File: config.mk
export PLATFORM = asap7
export DESIGN_NAME = spu_sm_ctrl
export DESIGN_NICKNAME = d
export VERILOG_FILES = /design/src/rtl/spu_sm_ctrl.sv
export SDC_FILE = /design/constraint.sdc
export NUM_CORES = 1
export LEC_CHECK = 0
export ABC_AREA = 1
export BUFFER_PORTS_ARGS = -buffer_cell BUFx4_ASAP7_75t_R
export CORE_MARGIN = 0.5
export CORE_UTILIZATION = 54
export CORNER = TC
export DETAILED_ROUTE_END_ITERATION = 10
export PLACE_DENSITY = 0.79
export SLEW_MARGIN = 20
export SYNTH_ARGS = -nofsm -noshare
export SYNTH_HDL_FRONTEND = slang
export SYNTH_SLANG_ARGS = --single-unit
File: constraint.sdc
# times in ps, capacitances in fF
create_clock -name core_clk -period 300 [get_ports core_clk]
set_clock_uncertainty 15 [all_clocks]
set_input_delay 15 -clock core_clk [delete_from_list [all_inputs] [get_ports core_clk]]
set_output_delay 15 -clock core_clk [all_outputs]
set_load 2 [all_outputs]
File: src/rtl/spu_sm_ctrl.sv
// spu_sm_ctrl: sequencer for the softmax SPU datapath.
// For one token row it issues buffer reads and in-place write-backs over three passes
// (MAX, EU_STAGE_A exp, EU_STAGE_B normalise), with a reciprocal handshake between
// the exp pass and the normalise pass.
//
// Cycle count from the accept cycle to the done cycle, with N = token_len and
// W = number of RECI_WAIT cycles (W >= 1):
//   (N+RD_LAT+1) + (N+RD_LAT+EXP_LAT+ADD_LAT) + 1 + W + (N+RD_LAT+OUT_LAT) + 1
// token_len = 0 completes with done one cycle after accept.
//
// comp_rst / sum_clr are decoded from start in the accept cycle itself so that the
// comparator and adder tree are clear before the first word arrives. Every other
// output comes from a flop. RD_LAT must be >= 1.
module spu_sm_ctrl #(
    parameter int AW      = 10,
    parameter int LW      = 10,
    parameter int RD_LAT  = 1,
    parameter int EXP_LAT = 2,
    parameter int ADD_LAT = 3,
    parameter int OUT_LAT = 2
) (
    input  logic          core_clk,
    input  logic          rst_n,
    input  logic          start,
    input  logic          abort,
    input  logic [AW-1:0] base_addr,
    input  logic [LW-1:0] token_len,
    output logic          busy,
    output logic          done,
    output logic          rd_en,
    output logic [AW-1:0] rd_addr,
    output logic          wr_en,
    output logic [AW-1:0] wr_addr,
    output logic [2:0]    sm_state,
    output logic          comp_en,
    output logic          comp_rst,
    output logic          adder_tree_en,
    output logic          sum_clr,
    output logic          reci_exp_sum_en,
    input  logic          reci_exp_sum_finish
);

    // Read-to-write distances for the two writing passes
    localparam int DA = RD_LAT + EXP_LAT;
    localparam int DB = RD_LAT + OUT_LAT;
    localparam int PL = (DA > DB) ? DA : DB;
    localparam int CW = $clog2(DA + DB + ADD_LAT + RD_LAT + 2) + 1;

    localparam logic [CW-1:0] MAX_DRN_LAST  = CW'(RD_LAT);
    localparam logic [CW-1:0] EXPA_DRN_LAST = CW'(DA + ADD_LAT - 1);
    localparam logic [CW-1:0] EXPB_DRN_LAST = CW'(DB - 1);

    localparam logic [2:0] SM_IDLE = 3'b000;
    localparam logic [2:0] SM_EXPA = 3'b001;
    localparam logic [2:0] SM_RECI = 3'b011;
    localparam logic [2:0] SM_EXPB = 3'b100;
    localparam logic [2:0] SM_MAX  = 3'b101;

    typedef enum logic [3:0] {
        S_IDLE,
        S_MAX_RD,
        S_MAX_DRN,
        S_EXPA_RD,
        S_EXPA_DRN,
        S_RECI_REQ,
        S_RECI_WAIT,
        S_EXPB_RD,
        S_EXPB_DRN
    } state_t;

    state_t        state, state_nxt;
    logic          rd_en_nxt;
    logic [AW-1:0] rd_addr_nxt;
    logic [LW-1:0] rd_cnt, rd_cnt_nxt;
    logic [CW-1:0] drn_cnt, drn_cnt_nxt;
    logic          done_nxt;
    logic          reci_en_nxt;
    logic          fin_seen, fin_seen_nxt;
    logic [AW-1:0] base_q, base_nxt;
    logic [LW-1:0] len_q, len_nxt;
    logic          flush;
    logic          accept_go;

    // Per-pass valid delay lines (index k = rd_en delayed k cycles) plus the address line
    logic [PL:1]         max_vld_pipe;
    logic [PL:1]         a_vld_pipe;
    logic [PL:1]         b_vld_pipe;
    logic [PL:1][AW-1:0] addr_pipe;

    function automatic logic [2:0] stage_code(input state_t s);
        case (s)
            S_MAX_RD, S_MAX_DRN:      stage_code = SM_MAX;
            S_EXPA_RD, S_EXPA_DRN:    stage_code = SM_EXPA;
            S_RECI_REQ, S_RECI_WAIT:  stage_code = SM_RECI;
            S_EXPB_RD, S_EXPB_DRN:    stage_code = SM_EXPB;
            default:                  stage_code = SM_IDLE;
        endcase
    endfunction

    // abort only acts outside IDLE; in IDLE it just suppresses start
    assign flush     = abort && (state != S_IDLE);
    assign accept_go = (state == S_IDLE) && start && !abort && (token_len != '0);
    assign comp_rst  = accept_go;
    assign sum_clr   = accept_go;

    // Next-state, read issue and handshake decode
    always_comb begin
        state_nxt    = state;
        rd_en_nxt    = 1'b0;
        rd_addr_nxt  = '0;
        rd_cnt_nxt   = rd_cnt;
        drn_cnt_nxt  = '0;
        done_nxt     = 1'b0;
        reci_en_nxt  = 1'b0;
        fin_seen_nxt = 1'b0;
        base_nxt     = base_q;
        len_nxt      = len_q;
        if (flush) begin
            state_nxt = S_IDLE;
        end else begin
            case (state)
                S_IDLE: begin
                    if (start && !abort) begin
                        base_nxt = base_addr;
                        len_nxt  = token_len;
                        if (token_len == '0) begin
                            done_nxt = 1'b1;
                        end else begin
                            state_nxt   = S_MAX_RD;
                            rd_en_nxt   = 1'b1;
                            rd_addr_nxt = base_addr;
                            rd_cnt_nxt  = LW'(1);
                        end
                    end
                end
                S_MAX_RD, S_EXPA_RD, S_EXPB_RD: begin
                    // rd_cnt counts reads already on the bus, so the pass ends when it hits len
                    if (rd_cnt == len_q) begin
                        case (state)
                            S_MAX_RD:  state_nxt = S_MAX_DRN;
                            S_EXPA_RD: state_nxt = S_EXPA_DRN;
                            default:   state_nxt = S_EXPB_DRN;
                        endcase
                    end else begin
                        rd_en_nxt   = 1'b1;
                        rd_addr_nxt = rd_addr + 1'b1;
                        rd_cnt_nxt  = rd_cnt + 1'b1;
                    end
                end
                S_MAX_DRN: begin
                    if (drn_cnt == MAX_DRN_LAST) begin
                        state_nxt   = S_EXPA_RD;
                        rd_en_nxt   = 1'b1;
                        rd_addr_nxt = base_q;
                        rd_cnt_nxt  = LW'(1);
                    end else begin
                        drn_cnt_nxt = drn_cnt + 1'b1;
                    end
                end
                S_EXPA_DRN: begin
                    // wait out the last exp write plus the adder tree settling time
                    if (drn_cnt == EXPA_DRN_LAST) begin
                        state_nxt   = S_RECI_REQ;
                        reci_en_nxt = 1'b1;
                    end else begin
                        drn_cnt_nxt = drn_cnt + 1'b1;
                    end
                end
                S_RECI_REQ: begin
                    // a finish coincident with the request is remembered for RECI_WAIT
                    state_nxt    = S_RECI_WAIT;
                    fin_seen_nxt = reci_exp_sum_finish;
                end
                S_RECI_WAIT: begin
                    if (reci_exp_sum_finish || fin_seen) begin
                        state_nxt   = S_EXPB_RD;
                        rd_en_nxt   = 1'b1;
                        rd_addr_nxt = base_q;
                        rd_cnt_nxt  = LW'(1);
                    end
                end
                S_EXPB_DRN: begin
                    if (drn_cnt == EXPB_DRN_LAST) begin
                        state_nxt = S_IDLE;
                        done_nxt  = 1'b1;
                    end else begin
                        drn_cnt_nxt = drn_cnt + 1'b1;
                    end
                end
                default: state_nxt = S_IDLE;
            endcase
        end
    end

    // Control registers and registered outputs
    always_ff @(posedge core_clk or negedge rst_n) begin
        if (!rst_n) begin
            state           <= S_IDLE;
            rd_en           <= 1'b0;
            rd_addr         <= '0;
            rd_cnt          <= '0;
            drn_cnt         <= '0;
            done            <= 1'b0;
            busy            <= 1'b0;
            reci_exp_sum_en <= 1'b0;
            fin_seen        <= 1'b0;
            base_q          <= '0;
            len_q           <= '0;
            sm_state        <= SM_IDLE;
        end else begin
            state           <= state_nxt;
            rd_en           <= rd_en_nxt;
            rd_addr         <= rd_addr_nxt;
            rd_cnt          <= rd_cnt_nxt;
            drn_cnt         <= drn_cnt_nxt;
            done            <= done_nxt;
            busy            <= (state_nxt != S_IDLE) || done_nxt;
            reci_exp_sum_en <= reci_en_nxt;
            fin_seen        <= fin_seen_nxt;
            base_q          <= base_nxt;
            len_q           <= len_nxt;
            sm_state        <= stage_code(state_nxt);
        end
    end

    // Delay lines: shift every cycle, wiped on abort so no stale write escapes
    always_ff @(posedge core_clk or negedge rst_n) begin
        if (!rst_n) begin
            max_vld_pipe <= '0;
            a_vld_pipe   <= '0;
            b_vld_pipe   <= '0;
            addr_pipe    <= '0;
        end else if (flush) begin
            max_vld_pipe <= '0;
            a_vld_pipe   <= '0;
            b_vld_pipe   <= '0;
            addr_pipe    <= '0;
        end else begin
            max_vld_pipe[1] <= rd_en && (state == S_MAX_RD);
            a_vld_pipe[1]   <= rd_en && (state == S_EXPA_RD);
            b_vld_pipe[1]   <= rd_en && (state == S_EXPB_RD);
            addr_pipe[1]    <= rd_addr;
            for (int k = 2; k <= PL; k++) begin
                max_vld_pipe[k] <= max_vld_pipe[k-1];
                a_vld_pipe[k]   <= a_vld_pipe[k-1];
                b_vld_pipe[k]   <= b_vld_pipe[k-1];
                addr_pipe[k]    <= addr_pipe[k-1];
            end
        end
    end

    assign comp_en       = max_vld_pipe[RD_LAT];
    assign adder_tree_en = a_vld_pipe[DA];
    assign wr_en         = a_vld_pipe[DA] | b_vld_pipe[DB];

    // Write address follows whichever writing pass is active; the passes never overlap
    always_comb begin
        wr_addr = '0;
        if (a_vld_pipe[DA]) begin
            wr_addr = addr_pipe[DA];
        end else if (b_vld_pipe[DB]) begin
            wr_addr = addr_pipe[DB];
        end
    end

endmodule

## Word-level counts from Yosys, hierarchy flattened

Memory sizes are Yosys's and may differ from the RTL's. A register that Yosys moved wholly into a read port is not among the register bits.
Index checks and enable logic that the tools add are counted.

| storage, ports and cells | value |
|---|---|
| memory bits (read-only) | 48 |
| bits of input ports | 25 |
| output and inout bits | 32 |
| memories kept | 1 |
| register bits after elaboration | 91 |
| logic and storage cells | 112 |

| operators by class | value |
|---|---|
| bitwise gates (word level) | 2 |
| $add $sub $neg | 3 |
| eq/ne operators | 17 |
| muxes and demuxes | 51 |
| reduce and logical (&&, ||, !) cells | 21 |

Memories:

| name | depth | width | rd ports | clocked after Yosys merged registers in | write ports | line | text |
|---|---|---|---|---|---|---|---|
| (no name shown) | 16 | 3 | 1 | 1 | 0 | 91 | `case (s)` |

Operator list:

| operator | number |
|---|---|
| two-way mux 10 bit | 13 |
| one-hot mux 10 bit (4 select lines) | 2 |
| two-way mux 4 bit | 8 |
| two-way mux 30 bit | 1 |
| one-hot mux 4 bit (7 select lines) | 1 |
| adder 10 x 1 -> 10 bit, second input constant | 2 |
| two-way mux 5 bit | 4 |
| equality test 4 x 3 -> 1 bit, second input constant | 4 |
| two-way mux 1 bit | 16 |
| one-hot mux 5 bit (3 select lines) | 1 |
| nonzero test 4 bit | 3 |
| equality test 10 bit | 1 |
| zero test 10 bit | 1 |
| nonzero test 10 bit | 1 |
| equality test 4 x 2 -> 1 bit, second input constant | 2 |
| logical AND 1 bit | 8 |
| inequality test 2 bit, second input constant | 4 |
| one-hot mux 4 bit (2 select lines) | 1 |
| AND reduction 7 bit | 1 |
| two-way mux 3 bit | 2 |
| adder 5 x 1 -> 5 bit, second input constant | 1 |
| equality test 5 x 1 -> 1 bit, second input constant | 1 |
| equality test 5 x 2 -> 1 bit, second input constant | 1 |
| equality test 5 x 3 -> 1 bit, second input constant | 1 |
| other kinds (12) | 14 |

## Depth between registers and ports, before layout

Gate-level depths: netlist (run 1).

| logic depth | value |
|---|---|
| depth in word-level cells | 7 |
| gate-level depth with buffers | 12 |
| depth with buffers taken out | 12 |

## Least setup slack after synthesis (run 1)

No wires, ideal clock.

| timing | value |
|---|---|
| path kind | register to register |
| from | register state[1] |
| to | register rd_cnt[4] |
| data required time | 266.3 ps |
| library setup time | 18.7 ps |
| buffers on the path | 1 |
| stages on the path, launching flop included | 10 |
| data arrival time | 296.6 ps |
| path slack | -30.3 ps |
| period minus slack after synthesis | 330.3 ps |
| path through | DFFASRHQNx1 -> INVx2 -> OA211x2 -> INVx3 -> AOI21x1 -> NOR2x1 -> NOR2x1 -> BUFx4f -> AO21x1 -> AND2x2 |

| on the way | value |
|---|---|
| word-level cells in the longest chain between the ends | 4 |
| elaborated cells on any way between the ends | 18 |
| classes of those cells | eq/ne (10); mux (1); bitwise (1); reduce/logical (6) |

Ends and longest elaborated chain:

| item | line | text |
|---|---|---|
| start, declared | 71 | `state_t state, state_nxt;` |
| start signal, assigned | 211 | `state <= state_nxt;` |
| equality test 4 x 1 -> 1 bit (tied with other cells) | 121 | `case (state)` |
| OR reduction 3 bit or logical AND 1 bit (tied branches) | 121, 101 |  |
| inequality test 2 bit (no line) (tied with other cells) | - |  |
| AND reduction 7 bit (no line) | - |  |
| end signal, assigned | 214 | `rd_cnt <= rd_cnt_nxt;` |
| end, declared | 74 | `logic [LW-1:0] rd_cnt, rd_cnt_nxt;` |

Several ways; a longest one is shown, not always the timed one.
A chain may end at the register's enable or synchronous reset.

## Worst setup path after layout (run 1)

| timing | value |
|---|---|
| from | register state[0] |
| to | register rd_cnt[4] |

The elaborated chain is that of the path after synthesis.

==> run summary, run 1 <==
Status - finished with violations
Failing checks - negative setup slack
Minimum clock period - 323 ps
Power Internal - 0.926 mW
Max-slew violation count - 0
CP Capture Type - register
DRT Wirelength - 1300 um
Slew headroom - 0.298
Ant. Diodes - 0
Main synth FF type - DFFASRHQNx1
Nets - 797
FFs w/ async S/R, synth - 1.00
Min-delay worst type - input pin to async pin
RSZ-0062 raised after global routing - yes
Post-synthesis sequential area ratio - 0.507
VDD IR-drop max - 6530 uV
Area after DPL - 88.7 sq um
Global-route wire length before repair - 2150 um
All-Layer GR Usage - 0.110
Register share of total power - 0.322
DR pass1 iterations - 3
Ys Warns - 1
Area contributors post-synth - DFFASRHQNx1, NOR2x1, AOI21x1
Synth top area share - 0.507
Switching pwr - 0.616 mW
Number of global-route vias before repair - 4,862
Skew-Pair Late Insertion Delay - 68 ps
Drt wl/cell - 1.51 um
Setup violators final - 29
Crit Path Class - register to register
Grt total ovfl - 0
Clock sink count - 94
DR DRC count - 0
Mapped Area - 70.2 sq um
Clk root buf - BUFx4
Die width - 12.4 um
CTS tree - done
Final hold violations - 0
Die ar. - 154 sq um
DR vias/cell - 5.98
Power Dens Cells - 15,900 nW/um^2
Post-route setup slack - -23.2 ps
Die Ht - 12.4 um
Routed Antenna Nets - 0
Max-cap violations - 0
Worst-path clk slew - 31 ps
Switching portion of total power - 0.399
CP startpoint kind - register
Max Fclk - 3.09 GHz
Combinational group share of total power - 0.541
Fin Hold WS - 1.75 ps
Syn-to-layout area delta - 38.1%
Clock buffer depth - 2
Area leader, netlist - DFFASRHQNx1
CP Max Fanout - 6
Count of cell types in the netlist - 31
FP Rows - 42
Mapped Cells - 474
CTS buffer count - 9
Detailed Place HPWL - 917 um
Tcrit/Tclk final - 1.08
Leakage - 76.2 nW
GPL Wtd Cong - 0.560
Synthesized area per cell - 0.148 sq um
IO Port Bufs - 56
Tightest Pin Transition - 225 ps
Synth Register Bits - 94
Starting Density - 0.546
Post-route cell area - 97.0 sq um
Clock power frac - 0.137
Data arrival, critical path - 359 ps
DR iter-0 viols - 118
Htree depth - 3
Vias - 5,149
Ports - 57
Pin count of the biggest net entering global routing - 53
Final setup TNS - -372 ps
Layout cell share with drive strength beyond 1 - 0.378
Critical Path RT - 336 ps
Core footprint - 129 sq um
## flip-flops by register name, indices dropped and copies added (netlist names), 3 cells and up
signal,flops
addr_pipe,30
a_vld_pipe,3
sm_state,3
rd_cnt,10
rd_addr,10
drn_cnt,5
len_q,10
b_vld_pipe,3
base_q,10
state,4
## layout by cell type, fill, tap and decap left out, types with 3 or more instances in the layout
cell type	count
BUFx4	63
AND2x2	13
NAND3x1	7
OR3x1	9
OR4x1	3
AOI22x1	9
INVx1	59
NAND2x1	30
BUFx4f	4
XNOR2x2	10
OA21x2	21
NOR3x1	3
AOI21x1	30
BUFx3	81
NOR2x1	77
AND3x1	25
INVx2	6
XOR2x1	4
TIEHIx1	94
OAI21x1	8
NAND2x2	5
BUFx2	65
AO21x1	25
DFFASRHQNx1	94
XOR2x2	3
BUFx6f	8
## path summary, 6_finish.rpt
path	slack (ps)	cells past startpoint	end	startpoint
worst max-delay path	-23	10	rd_cnt[4]	state[0]
worst min-delay path	2	5	addr_pipe[0]	rst_n
worst max register to register	-23	10	rd_cnt[4]	state[0]
worst min register to register	33	1	b_vld_pipe[2]	b_vld_pipe[1]
max in group asynchronous	175	5	rd_cnt[1]	rst_n
min in group core_clk	4	5	base_q[7]	base_addr[7]
## power groups by stage
stage	sequential [mW]	clock (mW)	combinational [mW]
after global routing	0.503	0.224	0.870
after CTS	0.496	0.213	0.810
after global placement	0.505	0	0.752
final	0.497	0.211	0.835
after detailed placement	0.507	0	0.761
after floorplan	0.510	0	0.509
## timing repair
item / in CTS / in global routing
endpoints found under the hold margin: 83 / 0
cloned: 0 / 0
endpoints found under the setup margin: 60 / 63
pin swaps: 10 / 18
resized for setup: 6 / 16
hold buffers: 64 / 0
setup buffers: 8 / 7
## stage by stage
stage               cells  power (mW)  utilization  setup WS, ps
floorplan             567        1.02            -         -30.0
global placement      768        1.26        0.690         -17.6
detailed placement    768        1.27        0.690         -20.7
CTS                   856        1.52        0.749         -20.3
global route          861        1.60        0.755         -32.5
finish                861        1.54        0.755         -23.2
## layout make-up
type	count	area, sq um
Clock buffer	10	0.991
Multi-Input combinational cell	294	30.6
Fill cell	614	31.6
Tap cell	84	2.45
Timing Repair Buffer	212	19.1
Tie cell	94	4.11
Inverter	67	3.08
Sequential cell	94	35.6
Clock inverter	6	1.06
## kinds of logic (layout without fill, tap and decap cells)
| kind of cell | Yosys count | count (layout) | share of synthesized area |
|---|---|---|---|
| compound gates | 99 | 99 | 0.155 |
| xor+xnor | 17 | 17 | 0.0396 |
| flops | 94 | 94 | 0.507 |
| other cells | 1 | 94 | 0.000623 |
| simple gates | 178 | 178 | 0.236 |
| buf+inv | 85 | 295 | 0.0619 |
## layer usage
metal / routed length (um) / track usage / vias up / part of all wire
M3: 721 / 0.246 / 289 / 0.55
M7: 0 / 0 / - / 0
M4: 109 / 0.0192 / 43 / 0.084
M1: - / - / 2008 / -
M6: 0 / 0 / 0 / 0
M5: 38 / 0.0388 / 0 / 0.029
M2: 435 / 0.235 / 2809 / 0.33
## worst max-delay path, cell delays in order, from the launching register on
cell and delay [ps]:
DFFASRHQNx1 82, BUFx3 31, INVx3 10, OA211x2 32, INVx3 9, AOI21x1 18
NOR2x1 18, NOR2x1 21, BUFx3 28, AO21x1 19, AND2x2 19
## cell usage after synthesis (3+ instances only)
library cell / count
AND2x2: 13
AND3x1: 27
AO21x1: 25
AOI21x1: 30
AOI22x1: 9
BUFx2: 17
DFFASRHQNx1: 94
INVx1: 64
NAND2x1: 33
NAND3x1: 7
NOR2x1: 78
NOR3x1: 3
OA21x2: 21
OAI21x1: 8
OR3x1: 9
OR4x1: 3
XNOR2x2: 10
XOR2x1: 4
XOR2x2: 3
Note: power is estimated with default switching activity, not from simulation.
==> run 2, diff against run 1 <==
CORE_UTILIZATION = 51   (was 54)
PLACE_DENSITY = 0.72   (was 0.79)
clock period = 354 ps   (was 300 ps; I/O delays follow)
==> run summary, run 2 (synthesized netlist as in run 1, its figures left out) <==
Critical Path RT - 321 ps
Layout cell share with drive strength beyond 1 - 0.306
CP Capture Type - output pin
Core footprint - 135 sq um
Slew headroom - 0.424
Max Fclk - 2.93 GHz
Status - complete, no violations
Syn-to-layout area delta - 29.3%
DR pass1 iterations - 2
CTS tree - done
Clk root buf - BUFx4
Clock power frac - 0.159
Register share of total power - 0.359
Pin count of the biggest net entering global routing - 57
Detailed Place HPWL - 846 um
Critical path buffer and inverter count - 2
CP Launch Point - state[1]
Die Ht - 12.7 um
Final hold violations - 0
Clock sink count - 94
Worst path slowest cell - DFFASRHQNx1
DR vias/cell - 5.91
CTS buffer count - 9
Min-delay worst type - input pin to register
Die width - 12.7 um
Nets - 729
Tightest Pin Transition - 184 ps
Startpoint of the worst register-to-register path - state[1]
Global-route wire length before repair - 1990 um
GPL Wtd Cong - 0.537
Number of global-route vias before repair - 4,489
Routed Antenna Nets - 0
Skew-Pair Late Insertion Delay - 68 ps
Hold path start - reci_exp_sum_finish
Setup violators final - 0
Die ar. - 162 sq um
Crit path max-delay family - flip-flops
Biggest register - addr_pipe
Crit Path Class - register to output pin
Starting Density - 0.519
Switching pwr - 0.501 mW
Final setup TNS - 0 ps
Minimum clock period - 342 ps
CP cell instances - NAND2x2 > NOR2x2 > NAND2x1 > AOI21x1 > BUFx4f > BUFx4
Drt wl/cell - 1.47 um
Max incr delay on CP - 88 ps
Vias - 4,696
Leakage - 64.2 nW
Max-slew violation count - 0
Htree depth - 3
Clock buffer depth - 2
Data arrival, critical path - 309 ps
Max-cap violations - 0
Combinational group share of total power - 0.482
Ports - 57
FP Rows - 43
Max reg flops - 30
IO Port Bufs - 56
DR DRC count - 0
All-Layer GR Usage - 0.0952
Worst-path clk slew - 33 ps
Power Internal - 0.694 mW
VDD IR-drop max - 4930 uV
Switching portion of total power - 0.419
Commonest cells after routing, fill and taps aside - DFFASRHQNx1, TIEHIx1, NOR2x1
DRT Wirelength - 1170 um
Ant. Diodes - 0
Grt total ovfl - 0
CP startpoint kind - register
Fin Hold WS - 4.66 ps
Power Dens Cells - 13,200 nW/um^2
RSZ-0062 raised after global routing - no
DR iter-0 viols - 61
CP Max Fanout - 12
Tcrit/Tclk final - 0.966
-- run 2: cell types whose count changed in the layout (fill, tap and decap cells not counted), sizes merged --
cell	change
BUF	-69
CKINVDC	+1
-- run 2: final cells by class --
| cell class | count | area, sq um |
|---|---|---|
| Fill cell | 722 | 44.6 |
| Sequential cell | 94 | 35.6 |
| Multi-Input combinational cell | 294 | 30.3 |
| Timing Repair Buffer | 144 | 12.9 |
| Tie cell | 94 | 4.11 |
| Inverter | 67 | 3.02 |
| Tap cell | 86 | 2.51 |
| Clock inverter | 7 | 1.49 |
| Clock buffer | 9 | 0.919 |
-- run 2: what timing repair did --
action                     4_1_cts  5_1_grt
hold endpoints to repair       127        0
setup endpoints to repair        0       10
resized for setup                0        6
setup buffers                    0        2
hold buffers                    66        0
-- run 2: metrics by stage --
stage	power [mW]	worst slack, ps	cells	utilization	cell area (sq um)
3_3_place_gp	0.962	21.3	708	0.611	82.7
4_1_cts	1.19	3.33	790	0.664	89.9
3_5_place_dp	0.970	13.7	708	0.611	82.7
5_1_grt	1.24	0.515	795	0.671	90.8
6_report	1.20	12.1	795	0.671	90.8
2_1_floorplan	0.860	23.7	567	-	74.3
-- run 2: power groups by stage --
stage	clock [mW]	combinational, mW	sequential [mW]
detailed placement	0	0.532	0.439
global placement	0	0.525	0.437
finish	0.190	0.576	0.429
global route	0.203	0.605	0.435
floorplan	0	0.428	0.432
CTS	0.195	0.563	0.430
-- run 2: tightest hold or removal path, stage by stage --
cell and delay (ps):
BUFx2 15, BUFx4 25, BUFx2 19, AND4x1 15
BUFx2 17
-- run 2: worst paths after layout --
check,slack (ps),endpoint,cells after the start
worst min-delay path,5,fin_seen,5
max in group asynchronous,240,addr_pipe[29],6
worst max-delay path,12,comp_rst,6
min in group asynchronous,7,base_q[4],5
worst max register to register,13,rd_cnt[0],11
worst min register to register,31,b_vld_pipe[2],1
-- run 2: per-layer routing --
| layer | up-vias | global-route usage | wire, um |
|---|---|---|---|
| M1 | 1872 | - | - |
| M2 | 2580 | 0.213 | 443 |
| M3 | 200 | 0.198 | 618 |
| M4 | 44 | 0.0226 | 73 |
| M5 | 0 | 0.0342 | 33 |
| M6 | 0 | 0 | 0 |
| M7 | - | 0 | 0 |
==> run 3, diff against run 2 <==
CTS_BUF_LIST = BUFx8_ASAP7_75t_R   (was default)
==> run summary, run 3 (synthesized netlist as in run 1, its figures left out) <==
DR iter-0 viols - 50
Global-route wire length before repair - 1960 um
GPL Wtd Cong - 0.537
DR DRC count - 0
Critical Path RT - 377 ps
Starting Density - 0.519
CP Max Fanout - 10
Tcrit/Tclk final - 0.955
CTS tree - done
Pre-CTS WS - 13.7 ps
Biggest register - addr_pipe
Tightest Pin Transition - 160 ps
Min-delay worst type - input pin to register
Multi-input gate area - 30.2 sq um
Commonest cells after routing, fill and taps aside - DFFASRHQNx1, TIEHIx1, NOR2x1
Grt total ovfl - 0
Detailed Place HPWL - 846 um
Power Dens Cells - 13,500 nW/um^2
Sequential Area - 35.6 sq um
Clock buffer depth - 2
WHS Path Cells - 4
Max-cap violations - 0
Ports - 57
Ant. Diodes - 0
Setup violators final - 0
Core footprint - 135 sq um
Leakage - 63.6 nW
Number of global-route vias before repair - 4,324
Clk root buf - BUFx8
Nets - 706
Max reg flops - 30
R2R Setup Slk - 16 ps
DR vias/cell - 5.94
Data arrival, critical path - 361 ps
Worst-path clk slew - 22 ps
Pin count of the biggest net entering global routing - 95
Startpoint of the worst register-to-register path - state[1]
R2R cell count - 11
Slew headroom - 0.499
Drt wl/cell - 1.50 um
CP startpoint kind - register
VDD IR-drop max - 5550 uV
Die width - 12.7 um
Die Ht - 12.7 um
Clock sink count - 94
Status - complete, no violations
Skew-Pair Late Insertion Delay - 57 ps
FP Rows - 43
Hold Path End - base_q[9]
CP Capture Type - register
Final setup TNS - 0 ps
DR pass1 iterations - 2
Max-slew violation count - 0
Minimum clock period - 338 ps
Fillcell total - 727
Hold path start - base_addr[9]
IO Port Bufs - 56
Die ar. - 162 sq um
Post-route setup slack - 15.9 ps
Syn-to-layout area delta - 28.1%
Htree depth - 3
All-Layer GR Usage - 0.0938
CTS buffer count - 9
Layout cell share with drive strength beyond 1 - 0.280
Crit Path Class - register to register
R2r endpoint - rd_cnt[0]
Vias - 4,583
Max Fclk - 2.96 GHz
Routed Antenna Nets - 0
RSZ-0062 raised after global routing - no
DRT Wirelength - 1160 um
Final hold violations - 0
run 3: worst max-delay path, cell delays in order, from the launching register on:
cell and delay [ps]:
DFFASRHQNx1 85, INVx2 16, AND3x1 33, NAND2x1 13
NOR2x1 17, NOR2x1 19, INVx1 13, NOR2x1 17
NOR2x1 23, BUFx6f 27, OA21x2 23, AO21x1 16
run 3: cell type report:
| cell class | count | share of cell area |
|---|---|---|
| clock buffer | 9 | 0.0175 |
| tap | 86 | 0.0279 |
| clock inverter | 7 | 0.0165 |
| timing repair buffer | 121 | 0.127 |
| tie | 94 | 0.0457 |
| sequential | 94 | 0.396 |
| multi-input combinational | 294 | 0.336 |
| inverter | 67 | 0.0334 |
run 3: per-layer routing:
metal	wire length (um)	track usage
M7	0	0
M6	0	0
M5	33	0.0334
M4	76	0.0217
M3	611	0.195
M2	435	0.211
run 3: worst max-delay path by stage:
stage | startpoint | endpoint | slack, ps | cells after the start
2_1_floorplan | state[1] | rd_cnt[4] | 24 | 9
3_3_place_gp | state[1] | rd_cnt[7] | 21 | 11
3_5_place_dp | state[1] | rd_cnt[1] | 14 | 11
4_1_cts | state[1] | rd_cnt[6] | 10 | 11
5_1_grt | state[1] | rd_cnt[7] | 2 | 11
6_report | state[1] | rd_cnt[0] | 16 | 11
run 3: what timing repair did:
item	in CTS	in global routing
setup endpoints to repair	0	5
gates resized for setup	0	2
hold endpoints to repair	125	17
setup buffers	0	2
hold buffers	40	4
run 3: power breakdown:
| group | switching [mW] | internal (mW) |
|---|---|---|
| combinational | 0.300 | 0.248 |
| clock | 0.132 | 0.103 |
| sequential | 0.0651 | 0.365 |
| total | 0.497 | 0.717 |
run 3: through the flow:
stage	cell area, sq um	hold slack, ps	power [mW]	cells	utilization
after global routing	90.0	0.301	1.26	772	0.665
after detailed placement	82.7	32.5	0.970	708	0.611
after global placement	82.7	32.1	0.962	708	0.611
final	90.0	2.17	1.21	772	0.665
after floorplan	74.3	-18.5	0.860	567	-
after CTS	88.7	0.820	1.21	764	0.655
